File: config.mk
export PLATFORM = asap7
export DESIGN_NAME = ex_wb_stage
export DESIGN_NICKNAME = d
export VERILOG_FILES = /design/src/rtl/ex_wb_stage_pkg.sv /design/src/rtl/wb_retire_counter.sv /design/src/rtl/ex_wb_stage.sv
export SDC_FILE = /design/constraint.sdc
export NUM_CORES = 1
export LEC_CHECK = 0
export BUFFER_PORTS_ARGS = -buffer_cell BUFx2_ASAP7_75t_R
export CAP_MARGIN = 25
export CELL_PAD_IN_SITES_DETAIL_PLACEMENT = 1
export CELL_PAD_IN_SITES_GLOBAL_PLACEMENT = 1
export CORE_MARGIN = 1
export CORE_UTILIZATION = 36
export CORNER = TC
export CTS_BUF_LIST = BUFx16f_ASAP7_75t_R
export CTS_CLUSTER_DIAMETER = 40
export DETAILED_ROUTE_END_ITERATION = 6
export GPL_TIMING_DRIVEN = 0
export PLACE_DENSITY_LB_ADDON = 0.1
export SLEW_MARGIN = 0
export SYNTH_ARGS = -nofsm -noshare
export SYNTH_HDL_FRONTEND = slang
export SYNTH_SLANG_ARGS = --single-unit
File: constraint.sdc
# times in ps, capacitances in fF
create_clock -name clk_i -period 280 [get_ports clk_i]
set_clock_uncertainty 15 [all_clocks]
set_input_delay 42 -clock clk_i [delete_from_list [all_inputs] [get_ports clk_i]]
set_output_delay 42 -clock clk_i [all_outputs]
set_load 1 [all_outputs]
File: src/rtl/ex_wb_stage_pkg.sv
// Shared types and constants for the EX/WB pipeline stage.
// Holds the writeback state encoding and a register-address helper.
package ex_wb_stage_pkg;

  localparam int RF_ADDR_W = 5;
  localparam int XLEN      = 32;

  typedef enum logic [1:0] {
    WB_IDLE      = 2'd0,
    WB_WRITE     = 2'd1,
    WB_LOAD_WAIT = 2'd2
  } wb_state_e;

  function automatic logic is_x0(input logic [RF_ADDR_W-1:0] addr);
    return addr == '0;
  endfunction

endpackage

File: src/rtl/wb_retire_counter.sv
// Wrapping retired-instruction counter: +1 per enabled cycle, rolls over
// from all-ones to zero with no saturation.
module wb_retire_counter #(
  parameter int unsigned Width = 32
) (
  input  logic             clk_i,
  input  logic             rst_ni,
  input  logic             i_en,
  output logic [Width-1:0] o_cnt
);

  logic [Width-1:0] r_cnt;

  // NOTE: sequential state is written with <= only so every flop samples
  // the pre-edge values of its inputs, independent of statement order.
  always_ff @(posedge clk_i or negedge rst_ni) begin
    if (!rst_ni) begin
      r_cnt <= '0;
    end else if (i_en) begin
      r_cnt <= r_cnt + Width'(1);
    end
  end

  assign o_cnt = r_cnt;

endmodule

File: src/rtl/ex_wb_stage.sv
// Single-entry EX->WB pipeline register: holds one ALU/CSR result or one
// outstanding load, drives the register-file write port and ID forwarding.
module ex_wb_stage
  import ex_wb_stage_pkg::*;
#(
  parameter int unsigned RetireCntWidth = 32,
  parameter bit          SuppressX0     = 1'b1
) (
  input  logic                      clk_i,
  input  logic                      rst_ni,
  input  logic                      ex_valid_i,
  input  logic                      ex_is_load_i,
  input  logic [RF_ADDR_W-1:0]      rf_waddr_ex_i,
  input  logic [XLEN-1:0]           rf_wdata_ex_i,
  input  logic                      rf_we_ex_i,
  input  logic                      lsu_resp_valid_i,
  input  logic [XLEN-1:0]           lsu_rdata_i,
  input  logic                      lsu_load_err_i,
  output logic                      wb_ready_o,
  output logic [RF_ADDR_W-1:0]      rf_waddr_o,
  output logic [XLEN-1:0]           rf_wdata_o,
  output logic                      rf_we_o,
  output logic                      fwd_valid_o,
  output logic                      fwd_pending_o,
  output logic                      load_err_o,
  output logic                      instr_retired_o,
  output logic [RetireCntWidth-1:0] retire_cnt_o
);

  wb_state_e            r_state;
  wb_state_e            w_state_nxt;
  logic [RF_ADDR_W-1:0] r_waddr;
  logic [XLEN-1:0]      r_wdata;
  logic                 r_we;

  logic w_in_write;
  logic w_in_load;
  logic w_resp;
  logic w_resp_ok;
  logic w_accept;
  logic w_we_allowed;
  logic w_retire;

  assign w_in_write = (r_state == WB_WRITE);
  assign w_in_load  = (r_state == WB_LOAD_WAIT);

  // A response only means something while a load is actually outstanding.
  assign w_resp    = w_in_load & lsu_resp_valid_i;
  assign w_resp_ok = w_resp & ~lsu_load_err_i;

  // The completing load frees the entry in the same edge a new result lands.
  assign wb_ready_o = ~w_in_load | lsu_resp_valid_i;
  assign w_accept   = ex_valid_i & wb_ready_o;

  always_comb begin
    // NOTE: default assignment first so every path drives the signal and
    // no latch is inferred.
    w_state_nxt = WB_IDLE;
    if (w_accept) begin
      w_state_nxt = ex_is_load_i ? WB_LOAD_WAIT : WB_WRITE;
    end else if (w_in_load && !lsu_resp_valid_i) begin
      w_state_nxt = WB_LOAD_WAIT;
    end
  end

  // NOTE: the payload registers are reset as well, so rf_waddr_o and
  // rf_wdata_o show known zeros straight out of reset.
  always_ff @(posedge clk_i or negedge rst_ni) begin
    if (!rst_ni) begin
      r_state <= WB_IDLE;
      r_waddr <= '0;
      r_wdata <= '0;
      r_we    <= 1'b0;
    end else begin
      r_state <= w_state_nxt;
      if (w_accept) begin
        r_waddr <= rf_waddr_ex_i;
        r_we    <= rf_we_ex_i;
        // Load data arrives later from the LSU and bypasses this register.
        if (!ex_is_load_i) begin
          r_wdata <= rf_wdata_ex_i;
        end
      end
    end
  end

  assign w_we_allowed = r_we & ~(SuppressX0 & is_x0(r_waddr));
  assign w_retire     = w_in_write | w_resp_ok;

  assign rf_waddr_o      = r_waddr;
  assign rf_wdata_o      = w_resp ? lsu_rdata_i : r_wdata;
  assign rf_we_o         = w_we_allowed & (w_in_write | w_resp_ok);
  assign fwd_valid_o     = rf_we_o;
  assign fwd_pending_o   = w_in_load & r_we & ~is_x0(r_waddr);
  assign load_err_o      = w_resp & lsu_load_err_i;
  assign instr_retired_o = w_retire;

  wb_retire_counter #(
    .Width (RetireCntWidth)
  ) u_retire_counter (
    .clk_i  (clk_i),
    .rst_ni (rst_ni),
    .i_en   (w_retire),
    .o_cnt  (retire_cnt_o)
  );

endmodule

==> run summary, run 1 <==
largest net degree at the start of global routing = 31
min cycle time layout = 316 ps
Worst Setup End Kind = primary output
global-route congestion overflow total = 0
Sink Count = 72
I/O Pins = 151
routed length on M3 = 705 microns
Synth Instances = 378
Fin Setup TNS = -1643 ps
nets = 714
Total GRT Usage = 8.91%
Worst setup SP type = flip-flop
Antenna Cells = 0
drt drc = 0
CP peak stage delay = 64 ps
WL M4 = 119 microns
Hold Vio Cnt, Final = 0
Clock Latency Late Sink = 47 ps
r2r setup slk = -26 ps
row count = 45
synthesis-stage register bit count = 72
placed cells = 691
WL M2 = 577 microns
Seq/Total Area, Yosys = 49.0%
fin worst setup slack = -35.5 ps
Worst path top cell family by delay = buffers and inverters
status = complete, but fails checks
Hold EP = r_state[1]$_DFF_PN0_
unrepaired setup endpoints after global routing = yes
first-pass GRT wire length = 2.35 mm
violated checks = negative setup slack
cell mode on critical path = BUFx6f
Max VDD drop = 0.00385 V
min-delay src = ex_is_load_i
worst setup path class = flip-flop to primary output
Final Cycle Share = 113%
WHS = 3.38 ps
worst-path cell chain = INVx2, AND3x4, BUFx6f, BUFx6f, NOR2x1, AO21x1, BUFx2
Mapped Area = 55.7 sq um
top layer in use = M5
hold path cells = 2
Hold WC Path Type = input pin to flip-flop
Final Setup Violations = 66
final core utilization = 54.1%
Required @ worst endpoint = 223 ps
Reg-to-Reg End = u_retire_counter.o_cnt[10]$_DFFE_PN0P_
Buffers on Ports = 150
vias in the first global route = 4603
Placer Congestion = 0.557
clock tree buffer depth = 2
crit path max fanout = 5
Starting Density = 37.1%
syn_area_per_cell = 0.147 sq um
Worst Path Arrival = 259 ps
Final Instance Count excl. Fillers = 731
routed len/inst = 2.04 microns
critical register-to-register path startpoint = r_state[1]$_DFF_PN0_
Vias per Instance = 6.17
Die W = 14.4 microns
Synth Warn # = 1
Slew HR = 65.0%
share of layout cells above drive strength 1 = 43.4%
clock slew at reported path FFs = 10 ps
wirelength, routed = 1.49 mm
max-cap violations = 0
f_max = 3170 MHz
Num CTS Buffers = 9
router iterations before antenna repair = 3
CP Buf/Inv Count = 4
power per cell area = 12700 nW/um^2
post-DP HPWL = 1.10 mm
Syn-to-layout area delta = 45.9%
Routed Antenna Nets = 0
Slowest-stage cell, CP = DFFASRHQNx1
Max Slew Vio Count = 0
CTS root buf = BUFx16f
r2r worst-path depth = 7
synth unique cells = 24
die area = 209 sq um
Vias = 4507
Slew @ Worst Pin = 112 ps
Leakage = 69.8 nW
DRT iter0 DRCs = 135
Die Y = 14.4 microns
CTS tree = built
Placeable Area = 150 sq um
H-tree levels = 3
[worst max path at each step]
stage,endpoint,slack [ps],from,cells past startpoint
2_1_floorplan,u_retire_counter.o_cnt[22]$_DFFE_PN0P_,-15,r_state[0]$_DFF_PN0_,7
3_3_place_gp,u_retire_counter.o_cnt[12]$_DFFE_PN0P_,-37,r_state[0]$_DFF_PN0_,7
3_5_place_dp,rf_wdata_o[4],-41,r_state[1]$_DFF_PN0_,7
4_1_cts,rf_wdata_o[30],-34,r_state[1]$_DFF_PN0_,7
5_1_grt,rf_wdata_o[19],-46,r_state[1]$_DFF_PN0_,7
6_report,rf_wdata_o[19],-36,r_state[1]$_DFF_PN0_,7
[cell usage after synthesis, drive strengths merged]
cell type,count,area share [%]
OR4,20,3.7
AND5,1,0.21
AND4,1,0.18
OR2,3,0.47
DFFASRHQN,72,49
OR3,20,3.1
INV,42,3.3
AO32,1,0.21
OA21,37,6.8
AO21,37,5.8
TIEHI,1,0.078
OR5,10,2.1
NAND2,37,5.8
AO31,1,0.42
AND3,7,1.1
BUF,20,2.8
OAI21,1,0.21
NOR2,35,5.5
XNOR2,29,8.8
AND2,3,0.47
[what timing repair did]
action,4_1_cts,5_1_grt
pin swaps,18,7
gates resized for setup,65,15
endpoints found under the hold margin,20,0
cloned,8,0
hold buffers,1,0
setup endpoints to repair,95,82
setup buffers,16,2
[sequential cells by signal, summed over array words and instances (netlist names)]
| signal | cells |
|---|---|
| rf_waddr_o | 5 |
| u_retire_counter.o_cnt | 32 |
| r_state | 2 |
| r_we | 1 |
| r_wdata | 32 |
[metal layers]
metal  vias to the layer above  track usage [%]
M7                           -                0
M6                           0                0
M5                           0             4.24
M4                          93             2.77
M3                         267             16.9
M2                        2469             20.0
M1                        1678                -
[stage by stage]
stage	power, mW	instance area (sq um)	setup slack [ps]
6_report	1.03	81.3	-35.5
5_1_grt	1.07	81.3	-46.0
4_1_cts	1.03	80.5	-34.2
3_5_place_dp	0.657	73.1	-41.2
3_3_place_gp	0.651	72.5	-37.2
2_1_floorplan	0.553	59.0	-14.8
[layout by cell type (no fill, tap or decap)]
cell	count
INVx1	43
OA21x2	37
TIEHIx1	72
AND3x1	6
BUFx6f	16
BUFx3	29
DFFASRHQNx1	72
AO32x1	1
OR4x1	20
NOR2x2	8
BUFx2	144
OR5x1	10
BUFx12f	7
AND2x2	3
AND4x1	1
AO21x1	36
OR3x1	20
BUFx16f	10
OR2x2	3
OAI21x1	1
AND3x4	1
BUFx4f	1
XNOR2x1	16
INVx2	4
XNOR2x2	13
AO21x2	1
AND5x1	1
AO31x2	1
NAND2x1	37
NOR2x1	27
[cell families (layout without fill, tap and decap cells)]
group	after synthesis	count (layout)	share of synthesized area (%)
other	1	72	0.0785
flip-flops	72	72	49.0
buffers and inverters	62	254	6.12
XOR/XNOR	29	29	8.77
AO/OA/AOI/OAI	77	77	13.4
AND/OR/NAND/NOR	137	137	22.6
[report_power, final]
group          leakage [nW]  internal [mW]  switching, mW
combinational          51.3          0.177          0.130
sequential             13.8          0.329         0.0485
clock                  4.78          0.223          0.125
[final cells by class]
type | count | area, sq um
clock inverter | 5 | 0.248
tie | 72 | 3.15
buffer | 19 | 2.71
sequential | 72 | 27.3
clock buffer | 9 | 2.89
fill | 1076 | 69.0
tap | 90 | 2.62
inverter | 42 | 1.87
multi-input combinational | 243 | 25.6
timing repair buffer | 179 | 14.9
[worst register-to-register path, stage by stage (launching register included)]
cell         delay (ps)
DFFASRHQNx1          64
BUFx3                27
OR4x1                44
AO21x2               35
BUFx6f               23
BUFx12f              20
OR3x1                30
XNOR2x2              30
Power figures use the tool's default switching activity.
==> run 2: changes to the inputs <==
Settings changed: TNS_END_PERCENT from default to 5.
==> run summary, run 2 (synthesis gave the netlist of run 1 again) <==
routed len/inst = 1.97 microns (-3.2%)
routed length on M3 = 626 microns (-11%)
Buffers on Ports = 150 (unchanged)
H-tree levels = 3 (unchanged)
die area = 209 sq um (unchanged)
wirelength, routed = 1.41 mm (-5.2%)
# fillers = 1056 (-1.9%)
violated checks = negative setup slack
share of layout cells above drive strength 1 = 41.2% (-2.2 points)
router iterations before antenna repair = 4 (+1)
Final Cycle Share = 113% (+0.40 points)
worst setup path class = flip-flop to primary output
first-pass GRT wire length = 2.24 mm (-4.7%)
Total GRT Usage = 8.43% (-0.48 points)
most frequent cells in the layout = BUFx2 (150), DFFASRHQNx1 (72), TIEHIx1 (72)
WL M2 = 576 microns (-0.17%)
Worst setup SP type = flip-flop
Hold Vio Cnt, Final = 0 (unchanged)
Num CTS Buffers = 9 (unchanged)
Place WS = -46.2 ps (-5.01 ps)
Finished Cell Area = 79.0 sq um (-2.8%)
clock tree buffer depth = 2 (unchanged)
Slowest-stage cell, CP = DFFASRHQNx1
Max VDD drop = 0.00353 V (-8.2%)
clock slew at reported path FFs = 10 ps (about the same)
Required @ worst endpoint = 223 ps (about the same)
DRT iter0 DRCs = 78 (-42%)
crit path max fanout = 5 (unchanged)
max-cap violations = 0 (unchanged)
Final Instance Count excl. Fillers = 716 (-2.1%)
Syn-to-layout area delta = 41.8%
min cycle time layout = 317 ps (+1.13 ps)
Leakage = 65.0 nW (-6.9%)
placed cells = 692 (+0.14%)
I/O Pins = 151 (unchanged)
drt drc = 0 (unchanged)
Placer Congestion = 0.532 (-4.4%)
unrepaired setup endpoints after global routing = yes
largest net degree at the start of global routing = 25 (-19%)
fin worst setup slack = -36.7 ps (-1.13 ps)
Starting Density = 37.1% (unchanged)
CP peak stage delay = 64 ps (about the same)
dpl cell area = 73.2 sq um (+0.18%)
post-DP HPWL = 1.11 mm (+0.42%)
Final Setup Violations = 72 (+9.1%)
f_max = 3160 MHz (-0.36%)
CTS tree = built
row count = 45 (unchanged)
Clock Latency Late Sink = 48 ps (about the same)
Antenna Cells = 0 (unchanged)
WHS = 3.35 ps (-0.0213 ps)
Sink Count = 72 (unchanged)
Routed Antenna Nets = 0 (unchanged)
worst-path cell chain = INVx2, AND3x2, BUFx6f, BUFx6f, NOR2x1, AO21x1, BUFx2
power per cell area = 12900 nW/um^2 (+1.9%)
Die Y = 14.4 microns (unchanged)
Placeable Area = 150 sq um (unchanged)
Max Slew Vio Count = 0 (unchanged)
Slew HR = 75.2% (+10 points)
Worst Path Arrival = 260 ps (about the same)
Worst Setup End Kind = primary output
status = complete, but fails checks
WL M4 = 122 microns (+2.5%)
cell mode on critical path = BUFx6f
r2r setup slk = -29 ps (-3 ps)
global-route congestion overflow total = 0 (unchanged)
Hold WC Path Type = input pin to flip-flop
CTS root buf = BUFx16f
commonest non-fill, non-tap cell in the layout = BUFx2
Die W = 14.4 microns (unchanged)
Fin Setup TNS = -1639 ps (+4.69 ps)
final core utilization = 52.6% (-1.5 points)
Slew @ Worst Pin = 79.2 ps (-32.9 ps)
Design Power = 1.02 mW (-1.0%)
vias in the first global route = 4420 (-4.0%)
nets = 699 (-2.1%)
Vias per Instance = 6.16 (about the same)
Vias = 4413 (-2.1%)
[run 2: changes by cell type in the layout (fill, tap and decap cells not counted), sizes merged]
| cell | change |
|---|---|
| BUF | -15 |
[run 2: report_power, final]
group	switching, mW	internal [mW]	total (mW)
Sequential	0.0480	0.329	0.377
Combinational	0.124	0.165	0.289
Clock	0.130	0.226	0.355
Total	0.302	0.719	1.02
[run 2: area by class of cell]
| cell class | instances | area (sq um) | share of cell area, % |
|---|---|---|---|
| Sequential cell | 72 | 27.3 | 34.6 |
| Clock inverter | 5 | 0.350 | 0.443 |
| Inverter | 42 | 1.87 | 2.36 |
| Buffer | 20 | 2.80 | 3.54 |
| Timing Repair Buffer | 163 | 13.0 | 16.4 |
| Tap cell | 90 | 2.62 | 3.32 |
| Clock buffer | 9 | 2.89 | 3.65 |
| Multi-Input combinational cell | 243 | 25.0 | 31.7 |
| Tie cell | 72 | 3.15 | 3.99 |
[run 2: per-layer routing]
metal / track usage, % / vias to the layer above / part of all wire (%)
M7: 0 / - / 0
M6: 0 / 0 / 0
M5: 4.28 / 0 / 6.2
M4: 3.02 / 85 / 8.6
M3: 15.3 / 269 / 44
M2: 19.3 / 2406 / 41
M1: - / 1653 / -
[run 2: worst max-delay path, delay by kind of cell, from the launching register on]
family                 cells  cell delay [ps]
DFF                        1               64
AOI/OAI and AO/OA          1               24
buffers and inverters      4               78
and+or+nand+nor            2               44
[run 2: worst paths after layout]
path	startpoint	endpoint	cells after the start
worst max-delay path	r_state[1]$_DFF_PN0_	rf_wdata_o[29]	7
worst min-delay path	ex_is_load_i	r_state[1]$_DFF_PN0_	2
worst max register to register	u_retire_counter.o_cnt[18]$_DFFE_PN0P_	u_retire_counter.o_cnt[31]$_DFFE_PN0P_	5
worst min register to register	u_retire_counter.o_cnt[31]$_DFFE_PN0P_	u_retire_counter.o_cnt[31]$_DFFE_PN0P_	2
max in group asynchronous	rst_ni	u_retire_counter.o_cnt[21]$_DFFE_PN0P_	4
min in group asynchronous	rst_ni	u_retire_counter.o_cnt[28]$_DFFE_PN0P_	2
[run 2: what timing repair did]
item	CTS	global route
gates resized for setup	44	11
setup buffers	4	1
hold endpoints to repair	15	0
setup endpoints to repair	95	95
cloned	3	1
pin swaps	7	5
hold buffers	1	0
